The PDK used here is ASAP7 with modified .lib files: the timing, capacitance and power values were changed, while the .lef, .gds and wire RC files are unchanged. All results below are for the modified .lib, and differ from what the original PDK gives.

--- src/rtl/tse_ddr_bridge_arbiter.sv ---
// Two-requester arbiter in front of the TSE DDR clock-bridge slave, with in-order read-response routing.
// Define TSE_DDR_BRIDGE_ARBITER_FIXED_PRIORITY_EN for fixed A-over-B priority instead of round-robin.
module tse_ddr_bridge_arbiter #(
  parameter int ADDR_W      = 24,
  parameter int MAX_PENDING = 8
) (
  input  logic              clk,
  input  logic              reset_n,
  input  logic [ADDR_W-1:0] a_address,
  input  logic [3:0]        a_byteenable,
  input  logic [31:0]       a_writedata,
  input  logic              a_read,
  input  logic              a_write,
  output logic              a_waitrequest,
  output logic [31:0]       a_readdata,
  output logic              a_readdatavalid,
  input  logic [ADDR_W-1:0] b_address,
  input  logic [3:0]        b_byteenable,
  input  logic [31:0]       b_writedata,
  input  logic              b_read,
  input  logic              b_write,
  output logic              b_waitrequest,
  output logic [31:0]       b_readdata,
  output logic              b_readdatavalid,
  output logic [ADDR_W-1:0] m_address,
  output logic [3:0]        m_byteenable,
  output logic [31:0]       m_writedata,
  output logic              m_read,
  output logic              m_write,
  input  logic              m_waitrequest,
  input  logic [31:0]       m_readdata,
  input  logic              m_readdatavalid,
  output logic              err_orphan
);

  localparam int PTR_W = (MAX_PENDING > 1) ? $clog2(MAX_PENDING) : 1;
  localparam int CNT_W = PTR_W + 1;

  typedef enum logic [1:0] {IDLE, HOLD_A, HOLD_B} state_t;

  state_t             state, state_nxt;
  logic [CNT_W-1:0]   pend_cnt;
  logic [PTR_W-1:0]   wr_ptr, rd_ptr;
  logic [MAX_PENDING-1:0] id_fifo;
  logic               room, a_elig, b_elig, win_a;
  logic               sel_a, sel_b, xfer_done, push, pop, head_b;

  // Count is registered, so a pop in the same cycle does not free a slot yet.
  assign room   = pend_cnt < CNT_W'(MAX_PENDING);
  assign a_elig = a_write | (a_read & room);
  assign b_elig = b_write | (b_read & room);

`ifdef TSE_DDR_BRIDGE_ARBITER_FIXED_PRIORITY_EN
  assign win_a = a_elig;
`else
  logic last_b;
  assign win_a = a_elig & (~b_elig | last_b);
`endif

  always_comb begin
    state_nxt = state;
    sel_a     = 1'b0;
    sel_b     = 1'b0;
    case (state)
      IDLE: begin
        if (win_a)       sel_a = 1'b1;
        else if (b_elig) sel_b = 1'b1;
        if ((sel_a | sel_b) && m_waitrequest)
          state_nxt = sel_a ? HOLD_A : HOLD_B;
      end
      HOLD_A: begin
        sel_a = 1'b1;
        if (!m_waitrequest) state_nxt = IDLE;
      end
      HOLD_B: begin
        sel_b = 1'b1;
        if (!m_waitrequest) state_nxt = IDLE;
      end
      default: state_nxt = IDLE;
    endcase
  end

  // Write wins when a requester raises both strobes; everything is gated off while in reset.
  always_comb begin
    m_address     = sel_b ? b_address    : a_address;
    m_byteenable  = sel_b ? b_byteenable : a_byteenable;
    m_writedata   = sel_b ? b_writedata  : a_writedata;
    m_write       = reset_n & ((sel_a & a_write) | (sel_b & b_write));
    m_read        = reset_n & ((sel_a & a_read & ~a_write) | (sel_b & b_read & ~b_write));
    xfer_done     = reset_n & (sel_a | sel_b) & ~m_waitrequest;
    a_waitrequest = ~(xfer_done & sel_a);
    b_waitrequest = ~(xfer_done & sel_b);
    push          = xfer_done & m_read;
    pop           = m_readdatavalid & (pend_cnt != '0);
    head_b        = id_fifo[rd_ptr];
    a_readdata    = m_readdata;
    b_readdata    = m_readdata;
    a_readdatavalid = pop & ~head_b;
    b_readdatavalid = pop & head_b;
  end

  always_ff @(posedge clk or negedge reset_n) begin
    if (!reset_n) begin
      state      <= IDLE;
      pend_cnt   <= '0;
      wr_ptr     <= '0;
      rd_ptr     <= '0;
      err_orphan <= 1'b0;
    end else begin
      state <= state_nxt;
      if (push) wr_ptr <= wr_ptr + 1'b1;
      if (pop)  rd_ptr <= rd_ptr + 1'b1;
      case ({push, pop})
        2'b10:   pend_cnt <= pend_cnt + 1'b1;
        2'b01:   pend_cnt <= pend_cnt - 1'b1;
        default: pend_cnt <= pend_cnt;
      endcase
      if (m_readdatavalid && pend_cnt == '0) err_orphan <= 1'b1;
    end
  end

`ifndef TSE_DDR_BRIDGE_ARBITER_FIXED_PRIORITY_EN
  always_ff @(posedge clk or negedge reset_n) begin
    if (!reset_n)       last_b <= 1'b1;
    else if (xfer_done) last_b <= sel_b;
  end
`endif

  // Requester IDs are data: validity is tracked by the pointers and count alone.
  always_ff @(posedge clk) begin
    if (push) id_fifo[wr_ptr] <= sel_b;
  end

endmodule

--- config.mk ---
export PLATFORM = asap7
export DESIGN_NAME = tse_ddr_bridge_arbiter
export DESIGN_NICKNAME = d
export VERILOG_FILES = /design/src/rtl/tse_ddr_bridge_arbiter.sv
export SDC_FILE = /design/constraint.sdc
export NUM_CORES = 1
export LEC_CHECK = 0
export BC_NLDM_LIB_FILES = /design/modified/asap7sc7p5t_AO_RVT_FF_nldm_211120.lib /design/modified/asap7sc7p5t_INVBUF_RVT_FF_nldm_220122.lib /design/modified/asap7sc7p5t_OA_RVT_FF_nldm_211120.lib /design/modified/asap7sc7p5t_SIMPLE_RVT_FF_nldm_211120.lib /design/modified/asap7sc7p5t_SEQ_RVT_FF_nldm_220123.lib
export BUFFER_PORTS_ARGS = -buffer_cell BUFx2_ASAP7_75t_R
export CORE_MARGIN = 1.5
export CORE_UTILIZATION = 41
export CORNER = BC
export DETAILED_ROUTE_END_ITERATION = 12
export HOLD_SLACK_MARGIN = 2.0
export PLACE_DENSITY = 0.88
export SETUP_SLACK_MARGIN = 20.0
export SLEW_MARGIN = 30
export SYNTH_ARGS = -nofsm -noshare
export SYNTH_HDL_FRONTEND = slang
export SYNTH_SLANG_ARGS = --single-unit
--- constraint.sdc ---
# times in ps, capacitances in fF
create_clock -name clk -period 650 [get_ports clk]
set_input_delay 97.5 -clock clk [delete_from_list [all_inputs] [get_ports clk]]
set_output_delay 97.5 -clock clk [all_outputs]
set_load 2 [all_outputs]
--- asap7_excerpts/config.mk ---
# Excerpt of asap7/config.mk
# A value set with ?= is a default, which the design's own settings replace.
export DONT_USE_CELLS          = *x1p*_ASAP7* *xp*_ASAP7*
export DONT_USE_CELLS          += SDF* ICG*
export MIN_ROUTING_LAYER       ?= M2
export MIN_CLK_ROUTING_LAYER   ?= M4
export MAX_ROUTING_LAYER       ?= M7
--- asap7_excerpts/tech.lef ---
# Excerpt of asap7/lef/asap7_tech_1x_201209.lef
LAYER M1
  TYPE ROUTING ;
  DIRECTION VERTICAL ;
  PITCH 0.036 ;
  WIDTH 0.018 ;
END M1
LAYER M2
  TYPE ROUTING ;
  DIRECTION HORIZONTAL ;
  WIDTH 0.018 ;
  PITCH 0.045 0.036 ;
END M2
LAYER M3
  TYPE ROUTING ;
  DIRECTION VERTICAL ;
  PITCH 0.036 ;
  WIDTH 0.018 ;
END M3
LAYER M4
  TYPE ROUTING ;
  DIRECTION HORIZONTAL ;
  PITCH 0.048 ;
  WIDTH 0.024 ;
END M4
LAYER M5
  TYPE ROUTING ;
  DIRECTION VERTICAL ;
  PITCH 0.048 ;
  WIDTH 0.024 ;
END M5
LAYER M6
  TYPE ROUTING ;
  DIRECTION HORIZONTAL ;
  PITCH 0.064 ;
  WIDTH 0.032 ;
END M6
LAYER M7
  TYPE ROUTING ;
  DIRECTION VERTICAL ;
  PITCH 0.064 ;
  WIDTH 0.032 ;
  TYPE ROUTING ;
  DIRECTION VERTICAL ;
END M7
# Excerpt of asap7/lef/asap7sc7p5t_28_R_1x_220121a.lef
SITE asap7sc7p5t
  CLASS CORE ;
  SIZE 0.054 BY 0.270 ;
END asap7sc7p5t
--- asap7_excerpts/setRC.tcl ---
# Excerpt of asap7/setRC.tcl
# Resistance in kohm and capacitance in fF, per um of wire. Final timing uses extracted values instead.
set_layer_rc -layer M2 -resistance 4.62311E-02 -capacitance 1.84542E-01
set_layer_rc -layer M3 -resistance 3.63251E-02 -capacitance 1.53955E-01
set_layer_rc -layer M4 -resistance 2.03083E-02 -capacitance 1.89434E-01
set_layer_rc -layer M5 -resistance 1.93005E-02 -capacitance 1.71593E-01
set_layer_rc -layer M6 -resistance 1.18619E-02 -capacitance 1.76146E-01
set_layer_rc -layer M7 -resistance 1.25311E-02 -capacitance 1.47030E-01
set_wire_rc -signal -resistance 3.23151E-02 -capacitance 1.73323E-01
set_wire_rc -clock -resistance 5.13971E-02 -capacitance 1.44549E-01
--- asap7_excerpts/modified/cells.lib ---
/* modified .lib (not the original values) */
/* Excerpt of the modified library that the flow read. It holds, for a selection of cell families,
   the type with the most total area after synthesis of the first run. Some cells of the worst setup
   path after layout of the first run are included. Some of that path's arcs have their delay table,
   with only the index points near the path's slews and loads. Of an arc's conditions, only those
   that set its delay on the path are kept. The other tables are samples, cut to their first index
   points. Units and nominal conditions, the same in each file, are given once. Other cells,
   attributes and tables are omitted. */
/* /design/modified/asap7sc7p5t_AO_RVT_FF_nldm_211120.lib (modified) */
library (asap7sc7p5t_AO_RVT_FF_nldm_211120) {
  delay_model : table_lookup;
  capacitive_load_unit (1,ff);
  leakage_power_unit : "1pW";
  time_unit : "1ps";
  voltage_unit : "1V";
  nom_voltage : 0.77;
  lu_table_template (delay_template_7x7_x1) {
    variable_1 : input_net_transition;
    variable_2 : total_output_net_capacitance;
  }
  power_lut_template (power_template_7x7_x1) {
    variable_1 : input_transition_time;
    variable_2 : total_output_net_capacitance;
  }
  cell (AO21x1_ASAP7_75t_R) {
    area : 0.08748;
    leakage_power () {
      value : 47.5688;
    }
    pin (Y) {
      direction : output;
      function : "(A1 * A2) + (B)";
      internal_power () {
        related_pin : "B";
        when : "(!A1 * !A2)";
        rise_power (power_template_7x7_x1) {
          index_1 ("5, 10, 20");
          index_2 ("0.72, 1.44");
          values ( \
            "0.142002, 0.148682", \
            "0.135183, 0.140681", \
            "0.131191, 0.136174" \
          );
        }
      }
    }
    pin (A1) {
      direction : input;
      capacitance : 0.545607;
    }
    pin (A2) {
      direction : input;
      capacitance : 0.558072;
    }
    pin (B) {
      direction : input;
      capacitance : 0.558327;
    }
  }
  cell (AO33x2_ASAP7_75t_R) {
    area : 0.1458;
    pin (Y) {
      direction : output;
      function : "(A1 * A2 * A3) + (B1 * B2 * B3)";
      timing () {
        related_pin : "A3";
        timing_sense : positive_unate;
        timing_type : combinational;
        when : "(A1 * A2 * B1 * B2 * !B3)";
        cell_fall (delay_template_7x7_x1) {
          index_1 ("40, 80");
          index_2 ("1.44, 2.88, 5.76");
          values ( \
            "53.1508, 57.3261, 63.8772", \
            "64.1893, 68.5097, 75.2615" \
          );
        }
      }
    }
    pin (A1) {
      direction : input;
      capacitance : 0.48035;
    }
    pin (A2) {
      direction : input;
      capacitance : 0.423694;
    }
    pin (A3) {
      direction : input;
      capacitance : 0.453101;
    }
    pin (B1) {
      direction : input;
      capacitance : 0.509838;
    }
    pin (B2) {
      direction : input;
      capacitance : 0.458561;
    }
    pin (B3) {
      direction : input;
      capacitance : 0.477377;
    }
  }
  cell (AOI21x1_ASAP7_75t_R) {
    area : 0.11664;
    pin (Y) {
      direction : output;
      function : "(!A1 * !B) + (!A2 * !B)";
      timing () {
        related_pin : "A2";
        timing_sense : negative_unate;
        timing_type : combinational;
        cell_fall (delay_template_7x7_x1) {
          index_1 ("10, 20, 40");
          index_2 ("11.52, 23.04");
          values ( \
            "39.3301, 70.7489", \
            "42.1411, 73.5879", \
            "47.4436, 79.2149" \
          );
        }
      }
    }
    pin (A1) {
      direction : input;
      capacitance : 1.09102;
    }
    pin (A2) {
      direction : input;
      capacitance : 0.958998;
    }
    pin (B) {
      direction : input;
      capacitance : 1.09263;
    }
  }
}
/* /design/modified/asap7sc7p5t_INVBUF_RVT_FF_nldm_220122.lib (modified) */
library (asap7sc7p5t_INVBUF_RVT_FF_nldm_211120) {
  lu_table_template (delay_template_7x7_x1) {
    variable_1 : input_net_transition;
    variable_2 : total_output_net_capacitance;
  }
  power_lut_template (power_template_7x7_x1) {
    variable_1 : input_transition_time;
    variable_2 : total_output_net_capacitance;
  }
  cell (BUFx2_ASAP7_75t_R) {
    area : 0.0729;
    leakage_power () {
      value : 55.6663;
    }
    pin (Y) {
      direction : output;
      function : "A";
      timing () {
        related_pin : "A";
        timing_sense : positive_unate;
        timing_type : combinational;
        cell_fall (delay_template_7x7_x1) {
          index_1 ("5, 10, 20");
          index_2 ("1.44, 2.88, 5.76");
          values ( \
            "14.1988, 16.5418, 20.5863", \
            "15.935, 18.2798, 22.2932", \
            "19.2481, 21.6022, 25.6184" \
          );
        }
      }
      internal_power () {
        related_pin : "A";
        rise_power (power_template_7x7_x1) {
          index_1 ("5, 10");
          index_2 ("1.44, 2.88, 5.76");
          values ( \
            "0.270368, 0.282707, 0.295802", \
            "0.262276, 0.273019, 0.285486" \
          );
        }
      }
    }
    pin (A) {
      direction : input;
      capacitance : 0.600124;
    }
  }
  cell (INVx1_ASAP7_75t_R) {
    area : 0.04374;
    leakage_power () {
      value : 26.7453;
    }
    pin (Y) {
      direction : output;
      function : "!A";
      timing () {
        related_pin : "A";
        timing_sense : negative_unate;
        timing_type : combinational;
        cell_rise (delay_template_7x7_x1) {
          index_1 ("5, 10, 20");
          index_2 ("0.72, 1.44");
          values ( \
            "6.58952, 9.09509", \
            "8.46473, 11.2287", \
            "11.1185, 14.7899" \
          );
        }
      }
    }
    pin (A) {
      direction : input;
      capacitance : 0.840971;
    }
  }
}
/* /design/modified/asap7sc7p5t_OA_RVT_FF_nldm_211120.lib (modified) */
library (asap7sc7p5t_OA_RVT_FF_nldm_211120) {
  lu_table_template (delay_template_7x7_x1) {
    variable_1 : input_net_transition;
    variable_2 : total_output_net_capacitance;
  }
  cell (OA211x2_ASAP7_75t_R) {
    area : 0.11664;
    leakage_power () {
      value : 61.5272;
    }
    pin (Y) {
      direction : output;
      function : "(A1 * B * C) + (A2 * B * C)";
    }
    pin (A1) {
      direction : input;
      capacitance : 0.487049;
    }
    pin (A2) {
      direction : input;
      capacitance : 0.513377;
    }
    pin (B) {
      direction : input;
      capacitance : 0.393315;
    }
    pin (C) {
      direction : input;
      capacitance : 0.402535;
    }
  }
  cell (OAI21x1_ASAP7_75t_R) {
    area : 0.11664;
    pin (Y) {
      direction : output;
      function : "(!A1 * !A2) + (!B)";
      timing () {
        related_pin : "B";
        timing_sense : negative_unate;
        timing_type : combinational;
        when : "(!A1 * A2)";
        cell_rise (delay_template_7x7_x1) {
          index_1 ("10, 20");
          index_2 ("1.44, 2.88, 5.76");
          values ( \
            "9.0592, 11.8297, 16.8197", \
            "11.8875, 15.5073, 21.2831" \
          );
        }
      }
    }
    pin (A1) {
      direction : input;
      capacitance : 1.11529;
    }
    pin (A2) {
      direction : input;
      capacitance : 0.971028;
    }
    pin (B) {
      direction : input;
      capacitance : 1.241;
    }
  }
}
/* /design/modified/asap7sc7p5t_SIMPLE_RVT_FF_nldm_211120.lib (modified) */
library (asap7sc7p5t_SIMPLE_RVT_FF_nldm_250407) {
  lu_table_template (delay_template_7x7) {
    variable_1 : input_net_transition;
    variable_2 : total_output_net_capacitance;
  }
  power_lut_template (power_template_7x7) {
    variable_1 : input_transition_time;
    variable_2 : total_output_net_capacitance;
  }
  cell (AND2x2_ASAP7_75t_R) {
    area : 0.08748;
    cell_leakage_power : 45.6947;
    leakage_power () {
      value : 45.6947;
    }
    pin (Y) {
      direction : output;
      function : "(A * B)";
      timing () {
        related_pin : "B";
        timing_sense : positive_unate;
        timing_type : combinational;
        cell_fall (delay_template_7x7) {
          index_1 ("10, 20");
          index_2 ("1.44, 2.88");
          values ( \
            "25.0701, 28.682", \
            "30.2191, 33.8063" \
          );
        }
      }
      internal_power () {
        related_pin : "B";
        rise_power (power_template_7x7) {
          index_1 ("5, 10");
          index_2 ("1.44, 2.88, 5.76");
          values ( \
            "0.577474, 0.596758, 0.615319", \
            "0.568742, 0.585598, 0.606037" \
          );
        }
      }
    }
    pin (A) {
      direction : input;
      capacitance : 0.559872;
    }
    pin (B) {
      direction : input;
      capacitance : 0.571241;
    }
  }
  cell (FAx1_ASAP7_75t_R) {
    area : 0.20412;
    cell_leakage_power : 122.161;
    leakage_power () {
      value : 122.161;
    }
    pin (CON) {
      direction : output;
      function : "(!A * !B) + (!A * !CI) + (!B * !CI)";
      timing () {
        related_pin : "A";
        timing_sense : negative_unate;
        timing_type : combinational;
        cell_rise (delay_template_7x7) {
          index_1 ("5, 10, 20");
          index_2 ("0.72, 1.44, 2.88");
          values ( \
            "16.8553, 21.3912, 30.3632", \
            "18.4805, 23.0316, 32.0303", \
            "21.4534, 26.0042, 35.0256" \
          );
        }
      }
    }
    pin (SN) {
      direction : output;
      function : "(A * B * !CI) + (A * !B * CI) + (!A * B * CI) + (!A * !B * !CI)";
    }
    pin (A) {
      direction : input;
      capacitance : 1.79809;
    }
    pin (B) {
      direction : input;
      capacitance : 1.97294;
    }
    pin (CI) {
      direction : input;
      capacitance : 1.45314;
    }
  }
  cell (NAND2x1_ASAP7_75t_R) {
    area : 0.08748;
    cell_leakage_power : 54.0369;
    leakage_power () {
      value : 54.0369;
    }
    pin (Y) {
      direction : output;
      function : "(!A) + (!B)";
      timing () {
        related_pin : "A";
        timing_sense : negative_unate;
        timing_type : combinational;
        cell_rise (delay_template_7x7) {
          index_1 ("5, 10, 20");
          index_2 ("0.72, 1.44, 2.88");
          values ( \
            "7.36719, 9.26934, 12.9668", \
            "8.92428, 10.8378, 14.5605", \
            "11.6796, 13.9564, 17.8258" \
          );
        }
      }
    }
    pin (A) {
      direction : input;
      capacitance : 1.04661;
    }
    pin (B) {
      direction : input;
      capacitance : 1.04813;
    }
  }
  cell (NOR2x1_ASAP7_75t_R) {
    area : 0.08748;
    cell_leakage_power : 22.9365;
    leakage_power () {
      value : 22.9365;
    }
    pin (Y) {
      direction : output;
      function : "(!A * !B)";
      timing () {
        related_pin : "A";
        timing_sense : negative_unate;
        timing_type : combinational;
        cell_rise (delay_template_7x7) {
          index_1 ("5, 10");
          index_2 ("0.72, 1.44, 2.88");
          values ( \
            "8.51189, 10.8817, 15.5169", \
            "10.0408, 12.4863, 17.1446" \
          );
        }
      }
    }
    pin (A) {
      direction : input;
      capacitance : 0.91513;
    }
    pin (B) {
      direction : input;
      capacitance : 0.92752;
    }
  }
  cell (OR3x1_ASAP7_75t_R) {
    area : 0.08748;
    cell_leakage_power : 34.9472;
    leakage_power () {
      value : 34.9472;
    }
    pin (Y) {
      direction : output;
      function : "(A) + (B) + (C)";
      timing () {
        related_pin : "A";
        timing_sense : positive_unate;
        timing_type : combinational;
        cell_rise (delay_template_7x7) {
          index_1 ("5, 10");
          index_2 ("0.72, 1.44");
          values ( \
            "15.6773, 18.9438", \
            "17.8858, 21.1564" \
          );
        }
      }
    }
    pin (A) {
      direction : input;
      capacitance : 0.777897;
    }
    pin (B) {
      direction : input;
      capacitance : 0.729693;
    }
    pin (C) {
      direction : input;
      capacitance : 0.769059;
    }
  }
  cell (TIEHIx1_ASAP7_75t_R) {
    area : 0.04374;
    cell_leakage_power : 0.691877;
    leakage_power () {
      value : 0.691877;
    }
    pin (H) {
      direction : output;
      function : "1";
    }
  }
  cell (XNOR2x2_ASAP7_75t_R) {
    area : 0.16038;
    cell_leakage_power : 92.619;
    leakage_power () {
      value : 92.619;
    }
    pin (Y) {
      direction : output;
      function : "(A * B) + (!A * !B)";
      timing () {
        related_pin : "A";
        timing_sense : non_unate;
        timing_type : combinational;
        cell_rise (delay_template_7x7) {
          index_1 ("5, 10");
          index_2 ("1.44, 2.88, 5.76");
          values ( \
            "25.7118, 28.5233, 33.5711", \
            "27.1445, 29.9627, 35.0054" \
          );
        }
      }
    }
    pin (A) {
      direction : input;
      capacitance : 1.23375;
    }
    pin (B) {
      direction : input;
      capacitance : 1.15635;
    }
  }
}
/* /design/modified/asap7sc7p5t_SEQ_RVT_FF_nldm_220123.lib (modified) */
library (asap7sc7p5t_SEQ_RVT_FF_nldm_220123) {
  lu_table_template (delay_template_7x7) {
    variable_1 : input_net_transition;
    variable_2 : total_output_net_capacitance;
  }
  cell (DFFASRHQNx1_ASAP7_75t_R) {
    area : 0.37908;
    leakage_power () {
      value : 141.097;
    }
    pin (QN) {
      direction : output;
      function : "IQN";
      timing () {
        related_pin : "CLK";
        timing_sense : non_unate;
        timing_type : rising_edge;
        cell_rise (delay_template_7x7) {
          index_1 ("5, 10");
          index_2 ("0.72, 1.44");
          values ( \
            "42.4855, 46.5472", \
            "44.2279, 48.3011" \
          );
        }
      }
    }
    pin (CLK) {
      direction : input;
      capacitance : 0.427679;
    }
    pin (D) {
      direction : input;
      capacitance : 0.529915;
    }
    pin (RESETN) {
      direction : input;
      capacitance : 0.682473;
    }
    pin (SETN) {
      direction : input;
      capacitance : 0.989791;
    }
    ff (IQN,IQNN) {
      clear : "!SETN";
      clocked_on : "CLK";
      next_state : "!D";
      preset : "!RESETN";
    }
  }
}
(results with the modified .lib)
* Word-level counts from Yosys, hierarchy flattened
Index checks and enable logic that the tools add are counted.
Storage, ports and cells: bits in registers 22, bits of input ports 160, output and inout port bits 131, word-level logic and storage cells 83
Operators by class: $add $sub $neg 4, $lt $le $gt $ge 4, equality and inequality tests 6, mux-type cells 20, bitwise operators 33, reductions and logical operators 9
Operators by type and width (count):
- 2-to-1 mux 32 bit | 1
- 2-to-1 mux 24 bit | 1
- bitwise AND 1 bit | 19
- bitwise mux 8 bit | 1
- less-than comparator 3 x 4 -> 1 bit (second input constant) | 2
- case mux 4 bit (2 select lines) | 1
- 2-to-1 mux 1 bit | 7
- inverter 1 bit | 7
- bitwise OR 1 bit | 7
- adder 3 x 1 -> 3 bit (second input constant) | 2
- 2-to-1 mux 2 bit | 3
- adder 4 x 1 -> 4 bit (second input constant) | 1
- equality test 2 x 1 -> 1 bit (second input constant) | 2
- equality test 2 bit (second input constant) | 2
- logical NOT 4 bit | 1
- less-than comparator 4 bit (second input constant) | 1
- 2-to-1 mux 4 bit | 1
- inequality test 2 bit (second input constant) | 2
- case mux 1 bit (2 select lines) | 2
- case mux 2 bit (2 select lines) | 1
- nonzero test 4 bit | 1
- subtractor 4 x 1 -> 4 bit (second input constant) | 1
- binary-select mux 1 bit (select 3 bit) | 1
- demux 1 bit (select 3 bit) | 1
- 6 further kinds | 8

* Longest topological paths before layout
Gate-level depths: netlist of the first run.
depth after elaboration 16, gate-level depth with buffers 11, gate-level depth less buffers 10

* Worst setup path before layout of the first run
No wires, ideal clock.
kind input-to-reg, start in reset_n, end reg pend_cnt[2], library setup time 7.5 ps, arrival time 379.6 ps, data required time 642.5 ps, path slack 263.0 ps, stages 11, buffers on the path 1, cells stage by stage INVx2 OR4x1 AO211x2 OA21x2 BUFx6f AND2x2 FAx1 INVx1 OR3x1 AO21x1 OA211x2
On the way: word-level cells in the longest chain between the ends 5, elaborated cells between the ends (all ways) 8, those cells by class eq/ne (2); mux (1); bitwise (4); reduce/logical (1)
RTL lines:
- start, declared | RTL line 8 | input logic reset_n,
- bitwise AND 1 bit (2 in a row) | RTL line 90 | xfer_done = reset_n & (sel_a | sel_b) & ~m_waitrequest;
- bitwise AND 1 bit (*) | RTL line 93 | push = xfer_done & m_read;
- equality test 2 x 1 -> 1 bit / equality test 2 bit (equally long branches) | RTL line 113 | case ({push, pop})
- case mux 4 bit (2 select lines) / nonzero test 2 bit (equally long branches)
- end signal, assigned | RTL line 114 | 2'b10: pend_cnt <= pend_cnt + 1'b1;
- end signal, assigned | RTL line 115 | 2'b01: pend_cnt <= pend_cnt - 1'b1;
- end signal, assigned | RTL line 116 | default: pend_cnt <= pend_cnt;
- end, declared | RTL line 42 | logic [CNT_W-1:0] pend_cnt;
Every way passes the cells marked *; elsewhere a longest branch is shown, timed or not. A chain may end at the register's enable or synchronous reset.

* Worst setup path in the final report of the first run
start in b_write, end out m_read
On the way: word-level cells in the longest chain between the ends 11, elaborated cells between the ends (all ways) 18, those cells by class mux (7); bitwise (11)
RTL lines:
- start, declared | RTL line 21 | input logic b_write,
- bitwise OR 1 bit | RTL line 51 | assign b_elig = b_write | (b_read & room);
- inverter 1 bit | RTL line 57 | assign win_a = a_elig & (~b_elig | last_b);
- bitwise OR 1 bit | RTL line 57
- bitwise AND 1 bit | RTL line 57
- 2-to-1 mux 1 bit | RTL line 66 | if (win_a) sel_a = 1'b1;
- 2-to-1 mux 1 bit | RTL line 64 | case (state)
- case mux 1 bit (2 select lines) | RTL line 64
- bitwise AND 1 bit (2 in a row) | RTL line 89 | m_read = reset_n & ((sel_a & a_read & ~a_write) | (sel_b & b_read & ~b_write));
- bitwise OR 1 bit (*) | RTL line 89
- bitwise AND 1 bit (*) | RTL line 89
- end, declared | RTL line 28 | output logic m_read,
Every way passes the cells marked *; elsewhere a longest branch is shown, timed or not. The select of a mux whose other input is x is not followed.

* The excerpt's cells in the synthesized netlist of the first run
Cells by type:
- AO21x1 | count 70, area 6.124 um2
- BUFx2 | count 80, area 5.832 um2
- AND2x2 | count 66, area 5.774 um2
- DFFASRHQNx1 | count 14, area 5.307 um2
- AOI21x1 | count 9, area 1.050 um2
- INVx1 | count 24, area 1.050 um2
- XNOR2x2 | count 6, area 0.962 um2
- NAND2x1 | count 9, area 0.787 um2
- OR3x1 | count 9, area 0.787 um2
- OA211x2 | count 6, area 0.700 um2
- NOR2x1 | count 6, area 0.525 um2
- OAI21x1 | count 4, area 0.467 um2
- FAx1 | count 1, area 0.204 um2
- AO33x2 | count 1, area 0.146 um2
- TIEHIx1 | count 1, area 0.044 um2
- other types (16) | count 45, area 6.299 um2
- all cells | count 351, area 36.056 um2

* Slew, load and delay along the final worst setup path of the first run
With extracted wires. A load is pins plus wire; the timer also models wire resistance, so a delay can differ from the table's value at that load.
Launch: kind input-to-output, input arrival 97.5 ps
Arcs:
- BUFx2 | timing arc A to Y, edges fall to fall, input wire delay 0.0 ps, slew at the input 0.1 ps, output load 2.85 fF, cell delay 14.7 ps, output arrival 112.2 ps
- AO21x1 | timing arc B to Y, edges fall to fall, input wire delay 0.2 ps, slew at the input 11.2 ps, output load 1.93 fF, cell delay 27.1 ps, output arrival 139.6 ps
- OAI21x1 | timing arc B to Y, edges fall to rise, input wire delay 0.1 ps, slew at the input 19.0 ps, output load 1.67 fF, cell delay 12.1 ps, output arrival 151.9 ps
- AOI21x1 | timing arc A2 to Y, edges rise to fall, input wire delay 0.1 ps, slew at the input 26.3 ps, output load 15.35 fF, cell delay 51.9 ps, output arrival 203.9 ps
- BUFx6f | timing arc A to Y, edges fall to fall, input wire delay 3.8 ps, slew at the input 108.0 ps, output load 35.26 fF, cell delay 43.0 ps, output arrival 250.7 ps
- AO33x2 | timing arc A3 to Y, edges fall to fall, input wire delay 14.9 ps, slew at the input 61.0 ps, output load 0.69 fF, cell delay 56.7 ps, output arrival 322.3 ps
- AND2x2 | timing arc B to Y, edges fall to fall, input wire delay 0.1 ps, slew at the input 13.5 ps, output load 0.87 fF, cell delay 25.4 ps, output arrival 347.8 ps
- BUFx2 | timing arc A to Y, edges fall to fall, input wire delay 0.1 ps, slew at the input 11.9 ps, output load 2.22 fF, cell delay 17.7 ps, output arrival 365.6 ps
End of the path: arrival time 365.8 ps, data required time 552.5 ps, path slack 186.7 ps

(results with the modified .lib)
==> impl_metrics.prom, run 1 <==
# TYPE chip_impl_metric gauge
chip_impl_metric{name="pwr-share-comb",unit=""} 0.708
chip_impl_metric{name="power.switching_fraction",unit=""} 0.3878
chip_impl_metric{name="pin_count",unit=""} 291
chip_impl_metric{name="synthArstFlopShare",unit=""} 0.6364
chip_impl_info{name="cp_top_family",value="compound AO/OA/AOI/OAI gates"} 1
chip_impl_metric{name="final-max-slew-violation-count",unit=""} 0
chip_impl_metric{name="first_iter_violations",unit=""} 22
chip_impl_metric{name="globalRoute.totalOverflow",unit=""} 0
chip_impl_metric{name="postCtsSetupBuffers",unit=""} 0
chip_impl_metric{name="detail_route.wl_per_cell",unit="um"} 2.332
chip_impl_metric{name="leakage",unit="uW"} 0.01660
chip_impl_metric{name="tritoncts_num_sinks",unit=""} 22
chip_impl_info{name="min_path_type",value="flop to flop"} 1
chip_impl_metric{name="syn-mean-instance-area",unit="sq um"} 0.1027
chip_impl_metric{name="power_report.internal_total",unit="uW"} 376.3
chip_impl_metric{name="synthesized_flop_and_latch_total",unit=""} 22
chip_impl_metric{name="worst_ep_arrival_time",unit="ps"} 366
chip_impl_metric{name="power.share.clock",unit=""} 0.039
chip_impl_metric{name="max_freq",unit="MHz"} 2158
chip_impl_metric{name="first_pass_grt_wire_length",unit="um"} 1827
chip_impl_info{name="clockRootBuffer",value="BUFx2_ASAP7_75t_R"} 1
chip_impl_metric{name="timing.clock.skew",unit="ps"} 3.429
chip_impl_metric{name="route.final.wire_length",unit="um"} 1278
chip_impl_metric{name="number_of_buffers_on_the_longest_clock_path",unit=""} 2
chip_impl_metric{name="final_antenna_net_count",unit=""} 0
chip_impl_metric{name="layout.nets",unit=""} 642
chip_impl_metric{name="dieArea",unit="sq um"} 153.2
chip_impl_metric{name="share_of_the_yosys_chip_area_belonging_to_registers",unit=""} 0.2119
chip_impl_metric{name="seqPwrFrac",unit=""} 0.253
chip_impl_metric{name="finalInstanceArea",unit="sq um"} 47.04
chip_impl_info{name="post-synth-top-area-cell",value="AO21x1_ASAP7_75t_R"} 1
chip_impl_info{name="timing.critical_path.to_type",value="output port"} 1
chip_impl_metric{name="worst_pin_slew",unit="ps"} 135.2
chip_impl_metric{name="post_dp_cell_area",unit="sq um"} 46.76
chip_impl_metric{name="critPathMaxFanout",unit=""} 51
chip_impl_info{name="status",value="finished, final reports clean"} 1
chip_impl_metric{name="cts.clk_slew.worst_paths",unit="ps"} 32
chip_impl_metric{name="routedLengthm2",unit="um"} 366
chip_impl_metric{name="post_route_cells_drive_above_1_share",unit=""} 0.6083
chip_impl_info{name="cp_cell_sequence",value="BUFx2 -> AO21x1 -> OAI21x1 -> AOI21x1 -> BUFx6f -> AO33x2 -> AND2x2 -> BUFx2"} 1
chip_impl_metric{name="power.density",unit="mW/mm^2"} 13070
chip_impl_metric{name="netlist_area",unit="sq um"} 36.06
chip_impl_metric{name="num_vias",unit=""} 3631
chip_impl_metric{name="detailed_placement_wirelength_estimate",unit="um"} 1099
chip_impl_metric{name="core",unit="sq um"} 85.76
chip_impl_metric{name="clk_latency",unit="ps"} 38
chip_impl_metric{name="required",unit="ps"} 553
chip_impl_metric{name="initial_core_util",unit=""} 0.4204
chip_impl_metric{name="die_width",unit="um"} 12.38
chip_impl_metric{name="timing.final.crit_share",unit=""} 0.7128
chip_impl_metric{name="place_congestion",unit=""} 0.5551
chip_impl_metric{name="grtUsageTotal",unit=""} 0.09416
chip_impl_metric{name="fin_tns_setup",unit="ps"} 0
chip_impl_metric{name="post_synthesis_cell_count",unit=""} 351
chip_impl_info{name="synth_top_cells_by_area",value="AO21x1_ASAP7_75t_R (17%), BUFx2_ASAP7_75t_R (16%), AND2x2_ASAP7_75t_R (16%), DFFASRHQNx1_ASAP7_75t_R (15%), DFFHQNx1_ASAP7_75t_R (6.5%)"} 1
chip_impl_metric{name="hold_viol_final",unit=""} 0
chip_impl_info{name="path_class",value="input port to output port"} 1
chip_impl_info{name="worst_path_max_delay_cell",value="AO33x2_ASAP7_75t_R"} 1
chip_impl_metric{name="grt_pass1_vias",unit=""} 3368
chip_impl_metric{name="htree_levels",unit=""} 1
chip_impl_metric{name="max-slew-margin-rel",unit=""} 0.5774
chip_impl_metric{name="numPortBuffers",unit=""} 194
chip_impl_metric{name="row_count",unit=""} 34
chip_impl_metric{name="timing.critical_path.buf_inv",unit=""} 3
chip_impl_metric{name="peakVddDrop",unit="mV"} 2.842
chip_impl_metric{name="final_core_utilization",unit=""} 0.5485
chip_impl_metric{name="area_delta_synth_final",unit="%"} 30.45
chip_impl_info{name="worst_setup_path_start_kind",value="input port"} 1
chip_impl_metric{name="net-switching-power",unit="uW"} 238.4
chip_impl_info{name="clock_tree_from_tritoncts",value="built"} 1
chip_impl_metric{name="n_antenna_cell",unit=""} 0
chip_impl_metric{name="drc",unit=""} 0
chip_impl_metric{name="dr_wl_m4",unit="um"} 206
chip_impl_metric{name="post_layout_minimum_cycle_time",unit="ps"} 463.3
chip_impl_metric{name="pin_count_of_the_biggest_net_entering_global_routing",unit=""} 66
chip_impl_info{name="grt_setup_unrepaired",value="false"} 1
chip_impl_metric{name="die_height",unit="um"} 12.38
chip_impl_metric{name="netlist-cell-type-count",unit=""} 31
chip_impl_metric{name="cap_viol_max_count",unit=""} 0
chip_impl_metric{name="report.final.setup_viol",unit=""} 0
chip_impl_metric{name="first_pass_iters",unit=""} 4
chip_impl_info{name="crit_top_cell",value="BUFx2_ASAP7_75t_R"} 1
chip_impl_metric{name="ys_warn_count",unit=""} 1
chip_impl_info{name="ys.flop_type",value="DFFASRHQNx1_ASAP7_75t_R"} 1
chip_impl_metric{name="viasPerCell",unit=""} 6.626
chip_impl_metric{name="yosysTopAreaCellShare",unit=""} 0.1698
chip_impl_metric{name="dr_wl_m3",unit="um"} 534
chip_impl_metric{name="cts_buffers",unit=""} 3
chip_impl_metric{name="post_cts_resized",unit=""} 0
chip_impl_metric{name="cts_hold_buffers",unit=""} 0
chip_impl_metric{name="fillers",unit=""} 452
chip_impl_metric{name="critPathMaxStageDelay",unit="ps"} 57
-- cell usage in the layout, fill, tap and decap left out --
cell	count
AND2x2_ASAP7_75t_R	66
AND3x1_ASAP7_75t_R	5
AND4x1_ASAP7_75t_R	4
AND5x1_ASAP7_75t_R	3
AO211x2_ASAP7_75t_R	1
AO21x1_ASAP7_75t_R	69
AO21x2_ASAP7_75t_R	1
AO221x1_ASAP7_75t_R	1
AO22x1_ASAP7_75t_R	1
AO32x1_ASAP7_75t_R	1
AO33x2_ASAP7_75t_R	1
AOI21x1_ASAP7_75t_R	9
BUFx2_ASAP7_75t_R	197
BUFx3_ASAP7_75t_R	1
BUFx6f_ASAP7_75t_R	1
DFFASRHQNx1_ASAP7_75t_R	14
DFFHQNx1_ASAP7_75t_R	8
FAx1_ASAP7_75t_R	1
INVx1_ASAP7_75t_R	24
INVx2_ASAP7_75t_R	2
NAND2x1_ASAP7_75t_R	9
NOR2x1_ASAP7_75t_R	6
OA211x2_ASAP7_75t_R	6
OA21x2_ASAP7_75t_R	5
OAI21x1_ASAP7_75t_R	4
OR2x2_ASAP7_75t_R	2
OR3x1_ASAP7_75t_R	9
OR4x1_ASAP7_75t_R	4
OR4x2_ASAP7_75t_R	3
OR5x1_ASAP7_75t_R	2
TIEHIx1_ASAP7_75t_R	14
XNOR2x2_ASAP7_75t_R	6
-- stage by stage --
| step | cells | total power (uW) | hold slack (ps) | worst slack [ps] |
|---|---|---|---|---|
| global placement | 544 | 589.8 | 41.40 | 202.5 |
| CTS | 548 | 616.4 | 43.29 | 195.5 |
| global route | 548 | 636.3 | 45.96 | 180.6 |
| finish | 548 | 614.7 | 43.28 | 186.7 |
| detailed placement | 544 | 594.1 | 41.65 | 196.0 |
| floorplan | 364 | 490.2 | 40.06 | 263.0 |
-- power groups by stage --
stage          clock (uW)  combinational [uW]  sequential [uW]
2_1_floorplan           0                 348              142
3_3_place_gp            0                 433              157
3_5_place_dp            0                 436              158
4_1_cts              23.9                 437              155
5_1_grt              25.0                 454              158
6_report             24.0                 435              155
-- kinds of logic (layout without fill, tap and decap cells) --
kind of cell,Yosys count,in the layout,share of synthesized area
other cells,1,14,0.001213
simple gates,113,113,0.2839
flops,22,22,0.2119
xor+xnor,6,6,0.02669
compound gates,99,99,0.2669
buf+inv,109,225,0.2038
fa+ha+maj,1,1,0.005661
-- routing by layer --
metal  vias up  global-route usage  share of wire
M1        1349                   -              -
M2        1739              0.1743           0.29
M3         337              0.1822           0.42
M4         159             0.04924           0.16
M5          47             0.04690           0.12
M6           0             0.01780          0.018
M7           -                   0              0
-- worst reg2reg max path, stage by stage (launching register included) --
cell,delay [ps]
DFFASRHQNx1_ASAP7_75t_R,66
AO21x1_ASAP7_75t_R,37
AO21x1_ASAP7_75t_R,29
AO211x2_ASAP7_75t_R,29
OA21x2_ASAP7_75t_R,35
AND2x2_ASAP7_75t_R,44
FAx1_ASAP7_75t_R,30
INVx1_ASAP7_75t_R,19
OR3x1_ASAP7_75t_R,36
AO21x1_ASAP7_75t_R,21
OA211x2_ASAP7_75t_R,35
-- path summary, 6_finish.rpt --
path	from	end	slack [ps]	depth (start not counted)
min in group asynchronous	reset_n	rd_ptr[2]	55	1
min reg2reg	id_fifo[1]	id_fifo[1]	43	1
max in group asynchronous	reset_n	last_b	553	1
min	id_fifo[1]	id_fifo[1]	43	1
max	b_write	m_read	187	8
max reg2reg	pend_cnt[3]	pend_cnt[2]	269	10
-- area by class of cell --
class,instances,area [sq um],area share
well taps,68,1.983,0.04216
clock inverters,1,0.05832,0.001240
flip-flops and latches,22,7.640,0.1624
repair buffers,196,14.38,0.3056
clock buffers,3,0.2187,0.004650
tie cells,14,0.6124,0.01302
multi-input cells,219,21.04,0.4473
inverters,25,1.108,0.02356
-- synth_stat cells, types with 4 or more instances --
cell type,number
XNOR2x2_ASAP7_75t_R,6
DFFHQNx1_ASAP7_75t_R,8
AO21x1_ASAP7_75t_R,70
AND3x1_ASAP7_75t_R,5
NOR2x1_ASAP7_75t_R,6
OR4x1_ASAP7_75t_R,4
AND2x2_ASAP7_75t_R,66
BUFx2_ASAP7_75t_R,80
INVx1_ASAP7_75t_R,24
AOI21x1_ASAP7_75t_R,9
DFFASRHQNx1_ASAP7_75t_R,14
OR3x1_ASAP7_75t_R,9
OA21x2_ASAP7_75t_R,5
OA211x2_ASAP7_75t_R,6
NAND2x1_ASAP7_75t_R,9
OAI21x1_ASAP7_75t_R,4
AND4x1_ASAP7_75t_R,4
-- flip-flops by register name, summed over array words and instances, names as in the netlist --
register,count
pend_cnt,4
rd_ptr,3
err_orphan,1
id_fifo,8
state,2
last_b,1
wr_ptr,3
(Power assumes the default switching activity.)
==> run 2: changes to the inputs <==
--- a/config.mk
+++ b/config.mk
@@ -8,11 +8,11 @@
 export BC_NLDM_LIB_FILES = /design/modified/asap7sc7p5t_AO_RVT_FF_nldm_211120.lib /design/modified/asap7sc7p5t_INVBUF_RVT_FF_nldm_220122.lib /design/modified/asap7sc7p5t_OA_RVT_FF_nldm_211120.lib /design/modified/asap7sc7p5t_SIMPLE_RVT_FF_nldm_211120.lib /design/modified/asap7sc7p5t_SEQ_RVT_FF_nldm_220123.lib
 export BUFFER_PORTS_ARGS = -buffer_cell BUFx2_ASAP7_75t_R
 export CORE_MARGIN = 1.5
-export CORE_UTILIZATION = 41
+export CORE_UTILIZATION = 35
 export CORNER = BC
 export DETAILED_ROUTE_END_ITERATION = 12
 export HOLD_SLACK_MARGIN = 2.0
-export PLACE_DENSITY = 0.88
+export PLACE_DENSITY = 0.8
 export SETUP_SLACK_MARGIN = 20.0
 export SLEW_MARGIN = 30
 export SYNTH_ARGS = -nofsm -noshare
==> constraint.sdc (replaced) <==
# times in ps, capacitances in fF
create_clock -name clk -period 407 [get_ports clk]
set_input_delay 61.05 -clock clk [delete_from_list [all_inputs] [get_ports clk]]
set_output_delay 61.05 -clock clk [all_outputs]
set_load 2 [all_outputs]
(results with the modified .lib)
==> run 2 against run 1 <==
Against the previous run: first-iteration DRC count rose to 3.2 times the previous value; largest cell class unchanged; critical path type is now flop to output port; sequential share of layout area fell by 0.24 points; sequential power is 60% higher; combinational power is 62% higher; power increased by 61%; critical path depth shrank 1; final cell count is 2.2% higher.
==> impl_metrics.prom, run 2 (synthesis results as in run 1) <==
# TYPE chip_impl_metric gauge
chip_impl_metric{name="dr_wl_m3",unit="um"} 515
chip_impl_metric{name="cts.clk_slew.worst_paths",unit="ps"} 29
chip_impl_metric{name="tritoncts_num_sinks",unit=""} 22
chip_impl_info{name="clock_tree_from_tritoncts",value="built"} 1
chip_impl_metric{name="row_count",unit=""} 37
chip_impl_info{name="grt_setup_unrepaired",value="false"} 1
chip_impl_metric{name="pin_count_of_the_biggest_net_entering_global_routing",unit=""} 66
chip_impl_metric{name="max_freq",unit="MHz"} 2601
chip_impl_metric{name="power_report.internal_total",unit="uW"} 608.2
chip_impl_metric{name="leakage",unit="uW"} 0.01692
chip_impl_metric{name="initial_core_util",unit=""} 0.3574
chip_impl_metric{name="die_width",unit="um"} 13.15
chip_impl_metric{name="drc",unit=""} 0
chip_impl_metric{name="cts_hold_buffers",unit=""} 0
chip_impl_metric{name="post_layout_minimum_cycle_time",unit="ps"} 384.5
chip_impl_metric{name="pwr-share-comb",unit=""} 0.712
chip_impl_metric{name="dr_wl_m4",unit="um"} 200
chip_impl_metric{name="timing.clock.skew",unit="ps"} 3.085
chip_impl_metric{name="critPathMaxFanout",unit=""} 60
chip_impl_metric{name="grtUsageTotal",unit=""} 0.08463
chip_impl_metric{name="post_dp_cell_area",unit="sq um"} 47.28
chip_impl_metric{name="first_iter_violations",unit=""} 71
chip_impl_metric{name="final-max-slew-violation-count",unit=""} 0
chip_impl_metric{name="globalRoute.totalOverflow",unit=""} 0
chip_impl_metric{name="area_delta_synth_final",unit="%"} 32.39
chip_impl_metric{name="finalInstanceArea",unit="sq um"} 47.73
chip_impl_metric{name="largest_register_ff_count",unit=""} 8
chip_impl_metric{name="power.switching_fraction",unit=""} 0.3864
chip_impl_metric{name="seqPwrFrac",unit=""} 0.250
chip_impl_metric{name="peakVddDrop",unit="mV"} 6.471
chip_impl_metric{name="grt_pass1_vias",unit=""} 3400
chip_impl_metric{name="worst_pin_slew",unit="ps"} 138.9
chip_impl_metric{name="htree_levels",unit=""} 1
chip_impl_metric{name="die_height",unit="um"} 13.15
chip_impl_metric{name="cap_viol_max_count",unit=""} 0
chip_impl_metric{name="total_power",unit="uW"} 991.3
chip_impl_metric{name="num_vias",unit=""} 3653
chip_impl_metric{name="first_pass_iters",unit=""} 3
chip_impl_metric{name="n_antenna_cell",unit=""} 0
chip_impl_metric{name="max-slew-margin-rel",unit=""} 0.5659
chip_impl_info{name="worst_setup_path_start_kind",value="flop"} 1
chip_impl_metric{name="dieArea",unit="sq um"} 172.9
chip_impl_metric{name="worst_ep_arrival_time",unit="ps"} 323
chip_impl_info{name="layout_commonest_cell",value="BUFx2_ASAP7_75t_R"} 1
chip_impl_metric{name="post-route-worst-setup-slack",unit="ps"} 22.49
chip_impl_metric{name="pin_count",unit=""} 291
chip_impl_info{name="min_path_type",value="input port to async pin"} 1
chip_impl_info{name="top_regs",value="id_fifo x8, pend_cnt x4"} 1
chip_impl_info{name="clockRootBuffer",value="BUFx2_ASAP7_75t_R"} 1
chip_impl_info{name="highest_count_cells_in_the_layout_ignoring_fill_and_taps",value="BUFx2_ASAP7_75t_R (197), AO21x1_ASAP7_75t_R (69), AND2x2_ASAP7_75t_R (66), INVx1_ASAP7_75t_R (24)"} 1
chip_impl_metric{name="power.share.clock",unit=""} 0.037
chip_impl_metric{name="numPortBuffers",unit=""} 194
chip_impl_metric{name="detail_route.wl_per_cell",unit="um"} 2.286
chip_impl_metric{name="hold_viol_final",unit=""} 0
chip_impl_metric{name="net-switching-power",unit="uW"} 383.0
chip_impl_metric{name="post_route_cells_drive_above_1_share",unit=""} 0.6132
chip_impl_metric{name="place_congestion",unit=""} 0.5419
chip_impl_metric{name="final_antenna_net_count",unit=""} 0
chip_impl_metric{name="number_of_buffers_on_the_longest_clock_path",unit=""} 2
chip_impl_metric{name="clk_latency",unit="ps"} 37
chip_impl_info{name="timing.critical_path.to_type",value="output port"} 1
chip_impl_info{name="path_class",value="flop to output port"} 1
chip_impl_metric{name="route.final.wire_length",unit="um"} 1280
chip_impl_metric{name="core",unit="sq um"} 100.9
chip_impl_metric{name="required",unit="ps"} 346
chip_impl_metric{name="detailed_placement_wirelength_estimate",unit="um"} 1097
chip_impl_metric{name="layout.nets",unit=""} 648
chip_impl_metric{name="fin_tns_setup",unit="ps"} 0
chip_impl_metric{name="routedLengthm2",unit="um"} 412
chip_impl_info{name="status",value="finished, final reports clean"} 1
chip_impl_metric{name="timing.final.crit_share",unit=""} 0.9447
chip_impl_metric{name="pre_cts_slack",unit="ps"} 53.26
chip_impl_metric{name="power.density",unit="mW/mm^2"} 20770
chip_impl_metric{name="cts_buffers",unit=""} 3
chip_impl_info{name="register_name_with_the_most_flops",value="id_fifo"} 1
chip_impl_metric{name="first_pass_grt_wire_length",unit="um"} 1904
chip_impl_metric{name="report.final.setup_viol",unit=""} 0
chip_impl_metric{name="viasPerCell",unit=""} 6.523
==> run 2: cell types whose count changed in the layout (fill, tap and decap cells not counted) <==
cell	delta
BUFx3_ASAP7_75t_R	+6
==> run 2: final cells by class <==
class / instances / area [sq um]
timing repair buffer: 202 / 14.90
sequential: 22 / 7.640
fill: 576 / 53.14
clock buffer: 3 / 0.2187
tap: 74 / 2.158
inverter: 25 / 1.108
tie: 14 / 0.6124
multi-input combinational: 219 / 21.04
clock inverter: 1 / 0.05832
==> run 2: final timing paths <==
kind	slack (ps)	start	cells past startpoint	endpoint
min in group clk	44	id_fifo[1]	1	id_fifo[1]
max in group asynchronous	346	reset_n	2	last_b
worst max-delay path	22	pend_cnt[3]	7	m_address[11]
worst min register to register	44	id_fifo[1]	1	id_fifo[1]
worst min-delay path	32	reset_n	2	pend_cnt[1]
worst max register to register	59	pend_cnt[3]	10	pend_cnt[2]
==> run 2: through the flow <==
stage,hold WS [ps],instances,util
after floorplan,31.39,364,-
after global placement,42.07,554,0.4687
after detailed placement,42.21,554,0.4687
after CTS,31.70,558,0.4715
after global routing,31.88,560,0.4732
final,31.62,560,0.4732
==> run 2: critical path, cell delays in order, from the launching register on <==
cell and delay [ps]:
DFFASRHQNx1_ASAP7_75t_R 65, AO21x1_ASAP7_75t_R 36, OAI21x1_ASAP7_75t_R 13, AOI21x1_ASAP7_75t_R 28
BUFx6f_ASAP7_75t_R 29, AND2x2_ASAP7_75t_R 49, AO21x1_ASAP7_75t_R 23, BUFx2_ASAP7_75t_R 18
==> run 2: timing repair <==
item	CTS	global route
setup endpoints to repair	0	55
setup buffers	0	2
gates resized for setup	0	0
==> run 2: routing by layer <==
layer / global-route usage / vias up / share of wire
M1: - / 1361 / -
M2: 0.1681 / 1758 / 0.32
M3: 0.1478 / 341 / 0.40
M4: 0.05133 / 138 / 0.16
M5: 0.04280 / 55 / 0.098
M6: 0.01560 / 0 / 0.019
M7: 0 / - / 0
==> run 2: power by group through the flow <==
stage | Sequential (uW) | Clock [uW] | Combinational, uW
after floorplan | 227 | 0 | 556
after global placement | 251 | 0 | 694
after detailed placement | 252 | 0 | 700
after CTS | 248 | 37.3 | 702
after global routing | 252 | 39.2 | 735
final | 248 | 37.0 | 706
==> run 3: changes to the inputs <==
--- a/config.mk
+++ b/config.mk
@@ -12,7 +12,7 @@
 export CORNER = BC
 export DETAILED_ROUTE_END_ITERATION = 12
 export HOLD_SLACK_MARGIN = 2.0
-export PLACE_DENSITY = 0.8
+export PLACE_DENSITY = 0.82
 export SETUP_SLACK_MARGIN = 20.0
 export SLEW_MARGIN = 30
 export SYNTH_ARGS = -nofsm -noshare
(results with the modified .lib)
==> run 3 against run 2 <==
Against the previous run: flip-flop and latch count unchanged; hold slack improved by 0.64 ps; cell area increased by 0.18%; sequential power about the same; utilization increased by 0.087 points; sequential share of layout area about the same; critical endpoint is now m_address[8]; maximum frequency increased by 1.5%; count of clock-buffer cells in the layout increased by 1; via count decreased by 0.11%.
==> impl_metrics.prom, run 3 (synthesis results as in run 1) <==
# TYPE chip_impl_metric gauge
chip_impl_metric{name="dieArea",unit="sq um"} 172.9
chip_impl_metric{name="leakage",unit="uW"} 0.01699
chip_impl_metric{name="place_inst",unit=""} 555
chip_impl_info{name="worst_setup_path_start_kind",value="flop"} 1
chip_impl_info{name="crit_top_cell",value="AO21x1_ASAP7_75t_R"} 1
chip_impl_metric{name="n_antenna_cell",unit=""} 0
chip_impl_info{name="worst_path_max_delay_cell",value="DFFASRHQNx1_ASAP7_75t_R"} 1
chip_impl_metric{name="pin_count_of_the_biggest_net_entering_global_routing",unit=""} 66
chip_impl_metric{name="cts.clk_slew.worst_paths",unit="ps"} 26
chip_impl_metric{name="largest_register_ff_count",unit=""} 8
chip_impl_metric{name="route.final.wire_length",unit="um"} 1242
chip_impl_metric{name="num_vias",unit=""} 3649
chip_impl_metric{name="cap_viol_max_count",unit=""} 0
chip_impl_info{name="cp_cell_sequence",value="AO21x1 -> OAI21x1 -> AOI21x1 -> BUFx4f -> AND2x2 -> AO21x1 -> BUFx2"} 1
chip_impl_metric{name="hold_viol_final",unit=""} 0
chip_impl_metric{name="core",unit="sq um"} 100.9
chip_impl_info{name="path_class",value="flop to output port"} 1
chip_impl_metric{name="numPortBuffers",unit=""} 194
chip_impl_metric{name="max-slew-margin-rel",unit=""} 0.6175
chip_impl_metric{name="pin_count",unit=""} 291
chip_impl_metric{name="cts_hold_buffers",unit=""} 0
chip_impl_metric{name="critPathMaxFanout",unit=""} 50
chip_impl_metric{name="worst_pin_slew",unit="ps"} 122.4
chip_impl_info{name="top_regs",value="id_fifo x8, pend_cnt x4"} 1
chip_impl_info{name="register_name_with_the_most_flops",value="id_fifo"} 1
chip_impl_metric{name="critPathMaxStageDelay",unit="ps"} 62
chip_impl_metric{name="drc",unit=""} 0
chip_impl_metric{name="first_pass_grt_wire_length",unit="um"} 1817
chip_impl_metric{name="required",unit="ps"} 346
chip_impl_info{name="layout_commonest_cell",value="BUFx2_ASAP7_75t_R"} 1
chip_impl_metric{name="clk_latency",unit="ps"} 37
chip_impl_metric{name="first_iter_violations",unit=""} 48
chip_impl_metric{name="viasPerCell",unit=""} 6.516
chip_impl_metric{name="fin_tns_setup",unit="ps"} 0
chip_impl_info{name="clockRootBuffer",value="BUFx2_ASAP7_75t_R"} 1
chip_impl_metric{name="htree_levels",unit=""} 1
chip_impl_metric{name="globalRoute.totalOverflow",unit=""} 0
chip_impl_info{name="clock_tree_from_tritoncts",value="built"} 1
chip_impl_metric{name="post_layout_minimum_cycle_time",unit="ps"} 378.7
chip_impl_metric{name="peakVddDrop",unit="mV"} 6.350
chip_impl_metric{name="timing.final.crit_share",unit=""} 0.9305
chip_impl_metric{name="power.density",unit="mW/mm^2"} 20860
chip_impl_metric{name="row_count",unit=""} 37
chip_impl_metric{name="final-max-slew-violation-count",unit=""} 0
chip_impl_metric{name="post_route_cells_drive_above_1_share",unit=""} 0.6132
chip_impl_metric{name="die_height",unit="um"} 13.15
chip_impl_metric{name="place_congestion",unit=""} 0.5418
chip_impl_metric{name="tritoncts_num_sinks",unit=""} 22
chip_impl_metric{name="area_delta_synth_final",unit="%"} 32.63
chip_impl_metric{name="detail_route.wl_per_cell",unit="um"} 2.218
chip_impl_info{name="grt_setup_unrepaired",value="false"} 1
chip_impl_metric{name="grtUsageTotal",unit=""} 0.08056
chip_impl_metric{name="grt_pass1_vias",unit=""} 3215
chip_impl_metric{name="final_antenna_net_count",unit=""} 0
chip_impl_metric{name="initial_core_util",unit=""} 0.3574
chip_impl_metric{name="timing.clock.skew",unit="ps"} 2.357
chip_impl_info{name="min_path_type",value="input port to async pin"} 1
chip_impl_metric{name="cts_buffers",unit=""} 3
chip_impl_metric{name="timing.critical_path.buf_inv",unit=""} 2
chip_impl_metric{name="report.final.setup_viol",unit=""} 0
chip_impl_info{name="cp_top_family",value="compound AO/OA/AOI/OAI gates"} 1
chip_impl_metric{name="detailed_placement_wirelength_estimate",unit="um"} 1066
chip_impl_metric{name="worst_ep_arrival_time",unit="ps"} 318
chip_impl_metric{name="first_pass_iters",unit=""} 3
chip_impl_metric{name="die_width",unit="um"} 13.15
chip_impl_metric{name="layout.nets",unit=""} 648
chip_impl_metric{name="final-instance-count-excl-fill",unit=""} 560
chip_impl_info{name="status",value="finished, final reports clean"} 1
chip_impl_metric{name="reg2reg_setup_slack",unit="ps"} 66
chip_impl_info{name="timing.critical_path.to_type",value="output port"} 1
chip_impl_metric{name="max_freq",unit="MHz"} 2640
chip_impl_info{name="highest_count_cells_in_the_layout_ignoring_fill_and_taps",value="BUFx2_ASAP7_75t_R (197), AO21x1_ASAP7_75t_R (69), AND2x2_ASAP7_75t_R (66), INVx1_ASAP7_75t_R (24)"} 1
chip_impl_metric{name="number_of_buffers_on_the_longest_clock_path",unit=""} 2
run 3: cell types whose count changed in the layout (fill, tap and decap cells not counted):
cell	before	now
BUFx4f_ASAP7_75t_R	0	1
BUFx6f_ASAP7_75t_R	1	0
INVx2_ASAP7_75t_R	2	1
BUFx8_ASAP7_75t_R	0	1
run 3: routing by layer:
layer / up-vias / track usage / wire length (um)
M6: 0 / 0.008865 / 13
M3: 326 / 0.1416 / 508
M5: 35 / 0.03957 / 111
M4: 162 / 0.05380 / 209
M7: - / 0 / 0
M1: 1361 / - / -
M2: 1765 / 0.1588 / 398
run 3: power breakdown:
part / total (uW) / switching (uW) / internal (uW)
combinational: 701 / 302 / 399
clock: 48.7 / 23.5 / 25.3
sequential: 248 / 54.2 / 193
total: 997 / 380 / 617
run 3: timing repair:
| item | CTS | global route |
|---|---|---|
| setup buffers | 0 | 1 |
| setup endpoints to repair | 0 | 41 |
| gates resized for setup | 0 | 2 |
run 3: layout make-up:
cell class	count	area [sq um]
clock buffer	4	0.3937
fill	524	53.06
inverter	25	1.108
multi-input combinational	219	21.04
sequential	22	7.640
tap	74	2.158
tie	14	0.6124
timing repair buffer	202	14.87
run 3: per-stage QoR:
stage / hold WS (ps) / total power (uW) / util / instance area [sq um] / worst slack [ps]
2_1_floorplan: 31.39 / 782.8 / - / 36.63 / 52.49
3_3_place_gp: 43.28 / 944.3 / 0.4690 / 47.31 / 57.82
3_5_place_dp: 43.22 / 951.4 / 0.4690 / 47.31 / 53.82
4_1_cts: 33.28 / 997.4 / 0.4729 / 47.71 / 26.93
5_1_grt: 32.99 / 1031 / 0.4741 / 47.82 / 23.59
6_report: 32.26 / 997.4 / 0.4741 / 47.82 / 28.28
run 3: final timing paths:
path                                   from      endpoint  cells after the start
worst min register to register   id_fifo[1]    id_fifo[1]                      1
max in group asynchronous           reset_n        last_b                      2
worst min-delay path                reset_n   pend_cnt[2]                      2
worst max register to register  pend_cnt[3]   pend_cnt[2]                     10
worst max-delay path            pend_cnt[3]  m_address[8]                      7
min in group clk                 id_fifo[1]    id_fifo[1]                      1
